[src/rtl/pkt_buf_pkg.sv]
// Shared types and default widths for the packet-buffer read side.
// Latency: n/a (declarations only).
// Backpressure: n/a.
package pkt_buf_pkg;

    localparam int DEF_DATA_WIDTH      = 256;
    localparam int DEF_SUME_META_WIDTH = 128;
    localparam int DEF_ADDR_WIDTH      = 11;
    localparam int DEF_LEN_WIDTH       = 8;
    localparam int DEF_BRAM_LATENCY    = 1;
    localparam int DEF_FIFO_DEPTH      = 4;

    // Reader sequencing: wait for descriptor, issue reads, wait for tlast to leave.
    typedef enum logic [1:0] {
        IDLE  = 2'd0,
        READ  = 2'd1,
        DRAIN = 2'd2
    } rd_state_t;

    // Output FIFO entry at the default data width; the reader re-declares the
    // same layout at its parameterised width.
    typedef struct packed {
        logic [DEF_DATA_WIDTH-1:0] data;
        logic                      last;
    } fifo_entry_t;

endpackage

[src/rtl/pkt_buf_rd_fifo.sv]
// Synchronous FIFO with a registered head (output) stage and an occupancy count.
// Latency: a write into an empty FIFO is visible on rd_vld/rd_dat the next cycle.
// Backpressure: head held stable while rd_vld && !rd_rdy; writer must never overfill.
module pkt_buf_rd_fifo #(
    parameter int WIDTH = 257,
    parameter int DEPTH = 4,
    parameter int CNT_W = $clog2(DEPTH + 1)
) (
    input  logic             clk,
    input  logic             resetn,
    input  logic             wr_vld,
    input  logic [WIDTH-1:0] wr_dat,
    output logic             rd_vld,
    input  logic             rd_rdy,
    output logic [WIDTH-1:0] rd_dat,
    output logic [CNT_W-1:0] count
);

    // The head register is one of the DEPTH slots; the ring holds the rest.
    localparam int RING = DEPTH - 1;
    localparam int PW   = (RING > 1) ? $clog2(RING) : 1;

    logic [WIDTH-1:0] ring_mem [RING];
    logic [PW-1:0]    wp;
    logic [PW-1:0]    rp;
    logic [CNT_W-1:0] ring_cnt;
    logic             load;
    logic             ring_rd;
    logic             ring_wr;
    logic             bypass;
    logic             ring_empty;
    logic             ring_full;

    function automatic logic [PW-1:0] ptr_inc(input logic [PW-1:0] p);
        return (p == PW'(RING - 1)) ? '0 : p + 1'b1;
    endfunction

    assign ring_empty = (ring_cnt == '0);
    assign ring_full  = (ring_cnt == CNT_W'(RING));
    assign load       = !rd_vld || rd_rdy;
    assign ring_rd    = load && !ring_empty;
    assign bypass     = load && ring_empty && wr_vld;
    assign ring_wr    = wr_vld && !bypass;
    assign count      = ring_cnt + CNT_W'(rd_vld);

    // Head register refill (from ring, or straight from the write port) and pointers.
    always_ff @(posedge clk or negedge resetn) begin
        if (!resetn) begin
            rd_vld   <= 1'b0;
            rd_dat   <= '0;
            wp       <= '0;
            rp       <= '0;
            ring_cnt <= '0;
        end else begin
            if (ring_rd) begin
                rd_vld <= 1'b1;
                rd_dat <= ring_mem[rp];
                rp     <= ptr_inc(rp);
            end else if (bypass) begin
                rd_vld <= 1'b1;
                rd_dat <= wr_dat;
            end else if (load) begin
                rd_vld <= 1'b0;
            end
            if (ring_wr) begin
                wp <= ptr_inc(wp);
            end
            ring_cnt <= ring_cnt + CNT_W'(ring_wr) - CNT_W'(ring_rd);
        end
    end

    // Ring storage needs no reset: pointers decide what is live.
    always_ff @(posedge clk) begin
        if (ring_wr) begin
            ring_mem[wp] <= wr_dat;
        end
    end

    // The reader's credit scheme must always leave a slot for every word in flight.
    assert property (@(posedge clk) disable iff (!resetn) !(ring_wr && ring_full && !ring_rd));

endmodule

[src/rtl/pkt_buf_reader.sv]
// Packet buffer read side: descriptor in, BRAM port-B reads, AXI4-Stream packet out.
// Latency: accept at edge T -> first bram_enb cycle T+1 -> first tvalid cycle T+BRAM_LATENCY+2.
// Backpressure: credit-based; reads stop when FIFO plus in-flight words reach FIFO_DEPTH.
// Optional: define PKT_BUF_READER_STATS_EN for saturating stat_pkts/stat_beats counters.
module pkt_buf_reader
    import pkt_buf_pkg::*;
#(
    parameter int DATA_WIDTH      = DEF_DATA_WIDTH,
    parameter int SUME_META_WIDTH = DEF_SUME_META_WIDTH,
    parameter int KEEP_WIDTH      = DATA_WIDTH / 8,
    parameter int ADDR_WIDTH      = DEF_ADDR_WIDTH,
    parameter int LEN_WIDTH       = DEF_LEN_WIDTH,
    parameter int BRAM_LATENCY    = DEF_BRAM_LATENCY,  // 1..2
    parameter int FIFO_DEPTH      = DEF_FIFO_DEPTH     // >= BRAM_LATENCY + 2 for full rate
) (
    input  logic                       clk,
    input  logic                       resetn,
`ifdef PKT_BUF_READER_STATS_EN
    input  logic                       stat_clr,
    output logic [31:0]                stat_pkts,
    output logic [31:0]                stat_beats,
`endif
    input  logic                       desc_valid,
    output logic                       desc_ready,
    input  logic [ADDR_WIDTH-1:0]      desc_addr,
    input  logic [LEN_WIDTH-1:0]       desc_len,
    input  logic [KEEP_WIDTH-1:0]      desc_keep,
    input  logic [SUME_META_WIDTH-1:0] desc_tuser,
    output logic                       bram_enb,
    output logic [ADDR_WIDTH-1:0]      bram_addrb,
    input  logic [DATA_WIDTH-1:0]      bram_doutb,
    output logic [DATA_WIDTH-1:0]      m_axis_tdata,
    output logic [KEEP_WIDTH-1:0]      m_axis_tkeep,
    output logic [SUME_META_WIDTH-1:0] m_axis_tuser,
    output logic                       m_axis_tvalid,
    input  logic                       m_axis_tready,
    output logic                       m_axis_tlast,
    output logic                       desc_err
);

    localparam int CNT_W = $clog2(FIFO_DEPTH + 1);
    localparam logic [CNT_W:0] DEPTH_C = (CNT_W + 1)'(FIFO_DEPTH);

    typedef struct packed {
        logic [DATA_WIDTH-1:0] data;
        logic                  last;
    } rd_entry_t;

    rd_state_t                state;
    rd_state_t                state_nxt;
    logic [ADDR_WIDTH-1:0]    rd_ptr;
    logic [LEN_WIDTH-1:0]     issued;
    logic [LEN_WIDTH-1:0]     len_q;
    logic [KEEP_WIDTH-1:0]    keep_q;
    logic [SUME_META_WIDTH-1:0] tuser_q;
    logic [BRAM_LATENCY-1:0]  tag_vld;
    logic [BRAM_LATENCY-1:0]  tag_last;
    logic [CNT_W-1:0]         fifo_cnt;
    logic [CNT_W-1:0]         inflight;
    logic [CNT_W:0]           occ;
    logic                     has_credit;
    logic                     accept;
    logic                     last_issue;
    logic                     beat_hs;
    rd_entry_t                push_ent;
    rd_entry_t                head_ent;

    assign accept     = desc_valid && desc_ready;
    assign last_issue = (issued == len_q - 1'b1);
    assign occ        = {1'b0, fifo_cnt} + {1'b0, inflight};
    assign has_credit = (occ < DEPTH_C);
    assign bram_addrb = rd_ptr;
    assign beat_hs    = m_axis_tvalid && m_axis_tready;

    // Count words whose read is issued but whose data has not reached the FIFO yet.
    always_comb begin
        inflight = '0;
        for (int i = 0; i < BRAM_LATENCY; i++) begin
            inflight = inflight + CNT_W'(tag_vld[i]);
        end
    end

    // Next-state and read-enable decode.
    always_comb begin
        state_nxt = state;
        bram_enb  = 1'b0;
        unique case (state)
            IDLE: begin
                if (accept && desc_len != '0) state_nxt = READ;
            end
            READ: begin
                bram_enb = has_credit;
                if (has_credit && last_issue) state_nxt = DRAIN;
            end
            DRAIN: begin
                if (beat_hs && m_axis_tlast) state_nxt = IDLE;
            end
            default: state_nxt = IDLE;
        endcase
    end

    // State register.
    always_ff @(posedge clk or negedge resetn) begin
        if (!resetn) state <= IDLE;
        else         state <= state_nxt;
    end

    // Descriptor capture, read pointer / issue count, handshake outputs.
    always_ff @(posedge clk or negedge resetn) begin
        if (!resetn) begin
            desc_ready <= 1'b0;
            desc_err   <= 1'b0;
            rd_ptr     <= '0;
            issued     <= '0;
            len_q      <= '0;
            keep_q     <= '0;
            tuser_q    <= '0;
        end else begin
            desc_ready <= (state_nxt == IDLE);
            desc_err   <= accept && (desc_len == '0);
            if (accept && desc_len != '0) begin
                rd_ptr  <= desc_addr;
                issued  <= '0;
                len_q   <= desc_len;
                keep_q  <= desc_keep;
                tuser_q <= desc_tuser;
            end else if (bram_enb) begin
                rd_ptr <= rd_ptr + 1'b1;  // wraps naturally at 2**ADDR_WIDTH
                issued <= issued + 1'b1;
            end
        end
    end

    // Tag pipeline matching the BRAM read latency; exiting tag pushes doutb.
    always_ff @(posedge clk or negedge resetn) begin
        if (!resetn) begin
            tag_vld  <= '0;
            tag_last <= '0;
        end else begin
            tag_vld[0]  <= bram_enb;
            tag_last[0] <= bram_enb && last_issue;
            for (int i = 1; i < BRAM_LATENCY; i++) begin
                tag_vld[i]  <= tag_vld[i-1];
                tag_last[i] <= tag_last[i-1];
            end
        end
    end

    assign push_ent = '{data: bram_doutb, last: tag_last[BRAM_LATENCY-1]};

    pkt_buf_rd_fifo #(
        .WIDTH ($bits(rd_entry_t)),
        .DEPTH (FIFO_DEPTH),
        .CNT_W (CNT_W)
    ) u_fifo (
        .clk    (clk),
        .resetn (resetn),
        .wr_vld (tag_vld[BRAM_LATENCY-1]),
        .wr_dat (push_ent),
        .rd_vld (m_axis_tvalid),
        .rd_rdy (m_axis_tready),
        .rd_dat (head_ent),
        .count  (fifo_cnt)
    );

    // keep_q/tuser_q cannot change before the tlast beat leaves, so beats stay stable.
    assign m_axis_tdata = head_ent.data;
    assign m_axis_tlast = head_ent.last;
    assign m_axis_tkeep = !m_axis_tvalid ? '0 : (head_ent.last ? keep_q : '1);
    assign m_axis_tuser = tuser_q;

`ifdef PKT_BUF_READER_STATS_EN
    // Saturating packet/beat counters with synchronous clear.
    always_ff @(posedge clk or negedge resetn) begin
        if (!resetn) begin
            stat_pkts  <= '0;
            stat_beats <= '0;
        end else if (stat_clr) begin
            stat_pkts  <= '0;
            stat_beats <= '0;
        end else begin
            if (beat_hs && stat_beats != '1)                 stat_beats <= stat_beats + 1'b1;
            if (beat_hs && m_axis_tlast && stat_pkts != '1)  stat_pkts  <= stat_pkts + 1'b1;
        end
    end
`endif

endmodule

[config.mk]
export PLATFORM = asap7
export DESIGN_NAME = pkt_buf_reader
export DESIGN_NICKNAME = d
export VERILOG_FILES = /design/src/rtl/pkt_buf_pkg.sv /design/src/rtl/pkt_buf_rd_fifo.sv /design/src/rtl/pkt_buf_reader.sv
export SDC_FILE = /design/constraint.sdc
export NUM_CORES = 2
export LEC_CHECK = 0
export BUFFER_PORTS_ARGS = -buffer_cell BUFx2_ASAP7_75t_R
export CORE_UTILIZATION = 50
export CORNER = TC
export CTS_CLUSTER_SIZE = 28
export DETAILED_ROUTE_END_ITERATION = 8
export GPL_TIMING_DRIVEN = 0
export PLACE_DENSITY = 0.73
export REMOVE_ABC_BUFFERS = 1
export SKIP_CTS_REPAIR_TIMING = 1
export SLEW_MARGIN = 20
export SYNTH_ARGS = -nofsm -noshare
export SYNTH_HDL_FRONTEND = slang
export SYNTH_SLANG_ARGS = --single-unit
[constraint.sdc]
# times in ps, capacitances in fF
create_clock -name clk -period 804 [get_ports clk]
set_input_delay 160.8 -clock clk [delete_from_list [all_inputs] [get_ports clk]]
set_output_delay 160.8 -clock clk [all_outputs]
set_load 2 [all_outputs]
==> results by stage <==
Yosys:
- A synthesized cell averages 0.1421 um^2.
- The post-synthesis cell type count is 35.
- After synthesis, flip-flops and latches occupy 51.93% of the total area.
- By count the netlist is led by 948 x AO21x1_ASAP7_75t_R, 817 x NOR2x1_ASAP7_75t_R, 771 x DFFHQNx1_ASAP7_75t_R.
- After synthesis, the share of flip-flops with an asynchronous set or reset is 37.27%.
- The largest total area in the synthesized netlist belongs to DFFHQNx1_ASAP7_75t_R.
- The most common cell in the synthesized netlist is AO21x1_ASAP7_75t_R.
- By area the synthesized netlist is led by DFFHQNx1_ASAP7_75t_R 29%, DFFASRHQNx1_ASAP7_75t_R 23%, AO21x1_ASAP7_75t_R 11%, NOR2x1_ASAP7_75t_R 9.3%, OA211x2_ASAP7_75t_R 7.8%.
- The flop and latch count out of synthesis is approximately 1.2k.
- The area of the mapped netlist is approximately 770 um^2.
- For this run, the number of Yosys warnings is 1.
- The gate count after technology mapping is 5399.
- The most instantiated flip-flop cell in the synthesis netlist is DFFHQNx1_ASAP7_75t_R.
- The share of synthesized area in the top cell type comes to 29.30%.

Min path:
- The destination of the worst hold path is u_fifo.ring_mem[0][0].
- Along the worst hold path, the cell count comes to 1.
- The worst hold path begins at u_fifo.ring_mem[0][0].
- The type of the tightest min-delay check is reg -> reg.

STA:
- The final number of hold-violating endpoints is 0.
- Setup violations remaining at the end of the flow were counted as 0.
- At the pin with the least slew margin, the transition time is 222.0 ps.
- Setup slack on the critical path of the routed design comes to 135.9 ps.
- The clock period minus final worst setup slack is 668.1 ps.
- For this run, the top clock speed supported by timing is 1497 MHz.
- The accumulated negative setup slack is 0 ps.
- The setup clock skew after layout is 11.81 ps.
- The number of max-slew violations in the final report is 0.
- Final hold analysis gives a worst-case slack of approximately 53 ps.
- The headroom to the max-slew limit is between 30% and 40%.
- Setup repair after global routing left no endpoint under its margin.
- The final critical path takes up between 80% and 90% of the cycle.

Clock network:
- The clock latency reported for the late side of the worst-skew pair is 106 ps.
- The number of clock sinks seen by CTS is 1229.
- The library cell used as clock root buffer is BUFx8_ASAP7_75t_R.
- In this run the deepest clock path goes through 3 buffers.
- The number of CTS-inserted buffers is 67.
- TritonCTS built the clock tree.
- Clock-pin slew was measured on the worst setup and hold paths at about 19 ps.
- The maximum level of the CTS H-tree is 3.

Detailed routing:
- The post-detailed-route DRC marker count is 0.
- The post-route M2 wirelength is ~6700 um.
- The average routed wire per standard cell is roughly 2.6 um.
- The detailed router finished its first iteration with between 1k and 1.5k violations.
- Detailed routing placed a total of around 2800 um of wire on M4.
- The wire length on M3 is approximately 8000 um.
- The number of iterations in the first detailed-routing pass is 4.
- Dividing the detail-routed via count by the number of cells gives 7.597.
- The detail route stage leaves a number of antenna-violating nets equal to 0.
- For this block, the routed nets add up to 18590 um of wire.
- The total via count in the routed design is around 54k.

Die:
- After floorplanning, the core was divided into roughly 140 placement rows.
- The core region is 1520 um^2.
- The die boundary height is approximately 41 um.
- The die covers 1695 um^2.
- The chip width is just over 40 um.
- The I/O pin count is 871.
- Once the floorplan was initialized, standard cells occupied 50.47% of the core.

Worst setup path:
- The slowest stage of the critical path belongs to the cell AO21x1_ASAP7_75t_R.
- The kind of cell with the highest combined delay along the critical path is compound AO/OA/AOI/OAI gates.
- The number of cells on the worst reg-to-reg path is 14.
- The critical path in this run is classified as reg -> out.
- The startpoint identified for the worst register-to-register timing path is u_fifo.ring_cnt[0].
- The longest individual stage delay on the worst path is 108 ps.
- The required time reported for the critical path endpoint is 643 ps.
- By instance count, the cell type seen most on the critical path is AO21x1_ASAP7_75t_R.
- The capture instance of the worst register-to-register path is u_fifo.ring_mem[1][196].
- In this run the worst path has a maximum fanout of 26.
- The critical path runs through a total of 5 cells.
- The startpoint type of the worst setup path is a flip-flop.
- Together, buffers and inverters on the worst path number 2.
- Setup slack on the worst reg-to-reg path comes out at 233 ps.
- The signal on the critical path passes through AO21x1 -> OAI21x1 -> AO21x1 -> INVx1 -> BUFx2.
- The critical path endpoint category is a primary output.
- For the worst setup path, the data arrival time is 507 ps.

Place:
- The final estimated routing congestion in global placement is 0.6181.
- During placement, the flow inserted port buffers numbering between 800 and 900.
- Detailed placement finished with a half-perimeter wire length of 14010 um.
- After detailed placement, the design holds a cell count of 6944.
- The minimum setup slack after placement is 185.3 ps.

Final layout:
- The number of antenna diodes in the final layout is 0.
- The post-layout net count is about 7k.
- The post-layout utilization of the core is around 60%.
- The post-route netlist has 33.03% of its cells at a drive strength greater than 1.
- The finished layout holds 7067 standard cells, fillers aside.
- From synthesis to final layout, the design area changed by 19.24%.

Power:
- The total power density per cell area is 10670 nW/um^2.
- IR analysis of the VDD net gives a maximum drop of 2.897 mV.
- The leakage power is ~0.75 uW.

Global route:
- The first global-routing pass estimated 27730 um of wire.
- The global-route total usage across every layer is 12.77%.
- The via count of the first global-routing pass is 47.44k.
- The pin count of the biggest net entering global routing is 71.
- The total overflow left after global routing is 0.

Run:
- The count of maximum capacitance violations is 0.

Outcome:
- The flow ran to the end, and the final reports show no timing, DRC or antenna violations.
[flip-flops by register name, summed over array words and instances, names as in the netlist, 2 cells and up]
signal           cells
u_fifo.ring_mem    771
u_fifo.rd_dat      257
m_axis_tuser       128
keep_q              32
bram_addrb          11
issued               8
len_q                8
u_fifo.ring_cnt      3
state                2
u_fifo.rp            2
u_fifo.wp            2
[through the flow]
stage | cell area, um^2 | power [uW]
4_1_cts | 914.8 | 9787
2_1_floorplan | 757.4 | 7860
5_1_grt | 914.8 | 10070
3_3_place_gp | 831.4 | 8425
6_report | 914.8 | 9762
3_5_place_dp | 885.4 | 8452
[power breakdown]
group	total (uW)	internal, uW	switching (uW)
sequential	4050	3430	623
clock	1360	715	644
combinational	4350	2300	2060
[how the worst max path moves through the flow]
stage                            start               endpoint  slack [ps]
floorplan           u_fifo.ring_cnt[0]  u_fifo.ring_mem[2][0]       -2241
global placement    u_fifo.ring_cnt[0]     u_fifo.rd_dat[136]       -4426
detailed placement       m_axis_tready     u_fifo.rd_dat[131]         185
CTS                      u_fifo.rd_vld               bram_enb         124
global route             u_fifo.rd_vld               bram_enb         103
finish                   u_fifo.rd_vld               bram_enb         136
[cell type report]
class | count | area, um^2
clock buffer | 110 | 27.26
timing repair buffer | 1123 | 117.4
multi-input combinational | 3354 | 320.7
fill | 7602 | 605.2
inverter | 419 | 18.34
tie | 458 | 20.03
tap | 361 | 10.53
clock inverter | 13 | 2.158
sequential | 1229 | 398.4
[placed cells by master, fill, tap and decap left out, types with 3 or more instances in the layout]
cell type / synthesis / final
AND2x2_ASAP7_75t_R: 137 / 137
AND3x1_ASAP7_75t_R: 15 / 12
AND3x2_ASAP7_75t_R: 0 / 3
AO21x1_ASAP7_75t_R: 948 / 947
AO22x1_ASAP7_75t_R: 3 / 3
AOI211x1_ASAP7_75t_R: 3 / 3
AOI21x1_ASAP7_75t_R: 284 / 284
AOI22x1_ASAP7_75t_R: 9 / 9
BUFx10_ASAP7_75t_R: 0 / 18
BUFx12_ASAP7_75t_R: 0 / 11
BUFx12f_ASAP7_75t_R: 0 / 41
BUFx16f_ASAP7_75t_R: 0 / 111
BUFx2_ASAP7_75t_R: 347 / 882
BUFx24_ASAP7_75t_R: 0 / 10
BUFx4f_ASAP7_75t_R: 2 / 8
BUFx6f_ASAP7_75t_R: 2 / 137
BUFx8_ASAP7_75t_R: 0 / 12
DFFASRHQNx1_ASAP7_75t_R: 458 / 458
DFFHQNx1_ASAP7_75t_R: 771 / 771
INVx1_ASAP7_75t_R: 419 / 418
NAND2x1_ASAP7_75t_R: 260 / 260
NOR2x1_ASAP7_75t_R: 817 / 817
OA211x2_ASAP7_75t_R: 514 / 514
OA21x2_ASAP7_75t_R: 26 / 26
OAI21x1_ASAP7_75t_R: 12 / 12
OR2x2_ASAP7_75t_R: 269 / 269
OR3x1_ASAP7_75t_R: 15 / 15
OR4x1_ASAP7_75t_R: 12 / 12
TIEHIx1_ASAP7_75t_R: 1 / 458
XNOR2x2_ASAP7_75t_R: 11 / 11
XOR2x2_ASAP7_75t_R: 4 / 4
[logic make-up after synthesis]
logic type	share of synthesized area (%)
compound gates	23.87
xor+xnor	0.3136
fa+ha+maj	0.02661
buf+inv	6.268
flops	51.93
other cells	0.005701
simple gates	17.58
[routing by layer]
| layer | vias to the layer above | GRT usage [%] |
|---|---|---|
| M7 | - | 0 |
| M6 | 0 | 0 |
| M5 | 8 | 4.424 |
| M4 | 524 | 5.931 |
| M3 | 3649 | 23.36 |
| M2 | 29616 | 29.68 |
| M1 | 19890 | - |
[worst reg2reg max path: stages (launching register included)]
cell and delay (ps):
DFFASRHQNx1_ASAP7_75t_R 88, AND3x1_ASAP7_75t_R 72, BUFx6f_ASAP7_75t_R 37, BUFx6f_ASAP7_75t_R 26, AOI21x1_ASAP7_75t_R 18, AND3x2_ASAP7_75t_R 44, BUFx12f_ASAP7_75t_R 31, BUFx16f_ASAP7_75t_R 37
BUFx10_ASAP7_75t_R 46, BUFx12f_ASAP7_75t_R 32, BUFx16f_ASAP7_75t_R 30, BUFx12f_ASAP7_75t_R 31, BUFx16f_ASAP7_75t_R 29, NOR2x1_ASAP7_75t_R 18, AO21x1_ASAP7_75t_R 17
(Power assumes the default switching activity.)
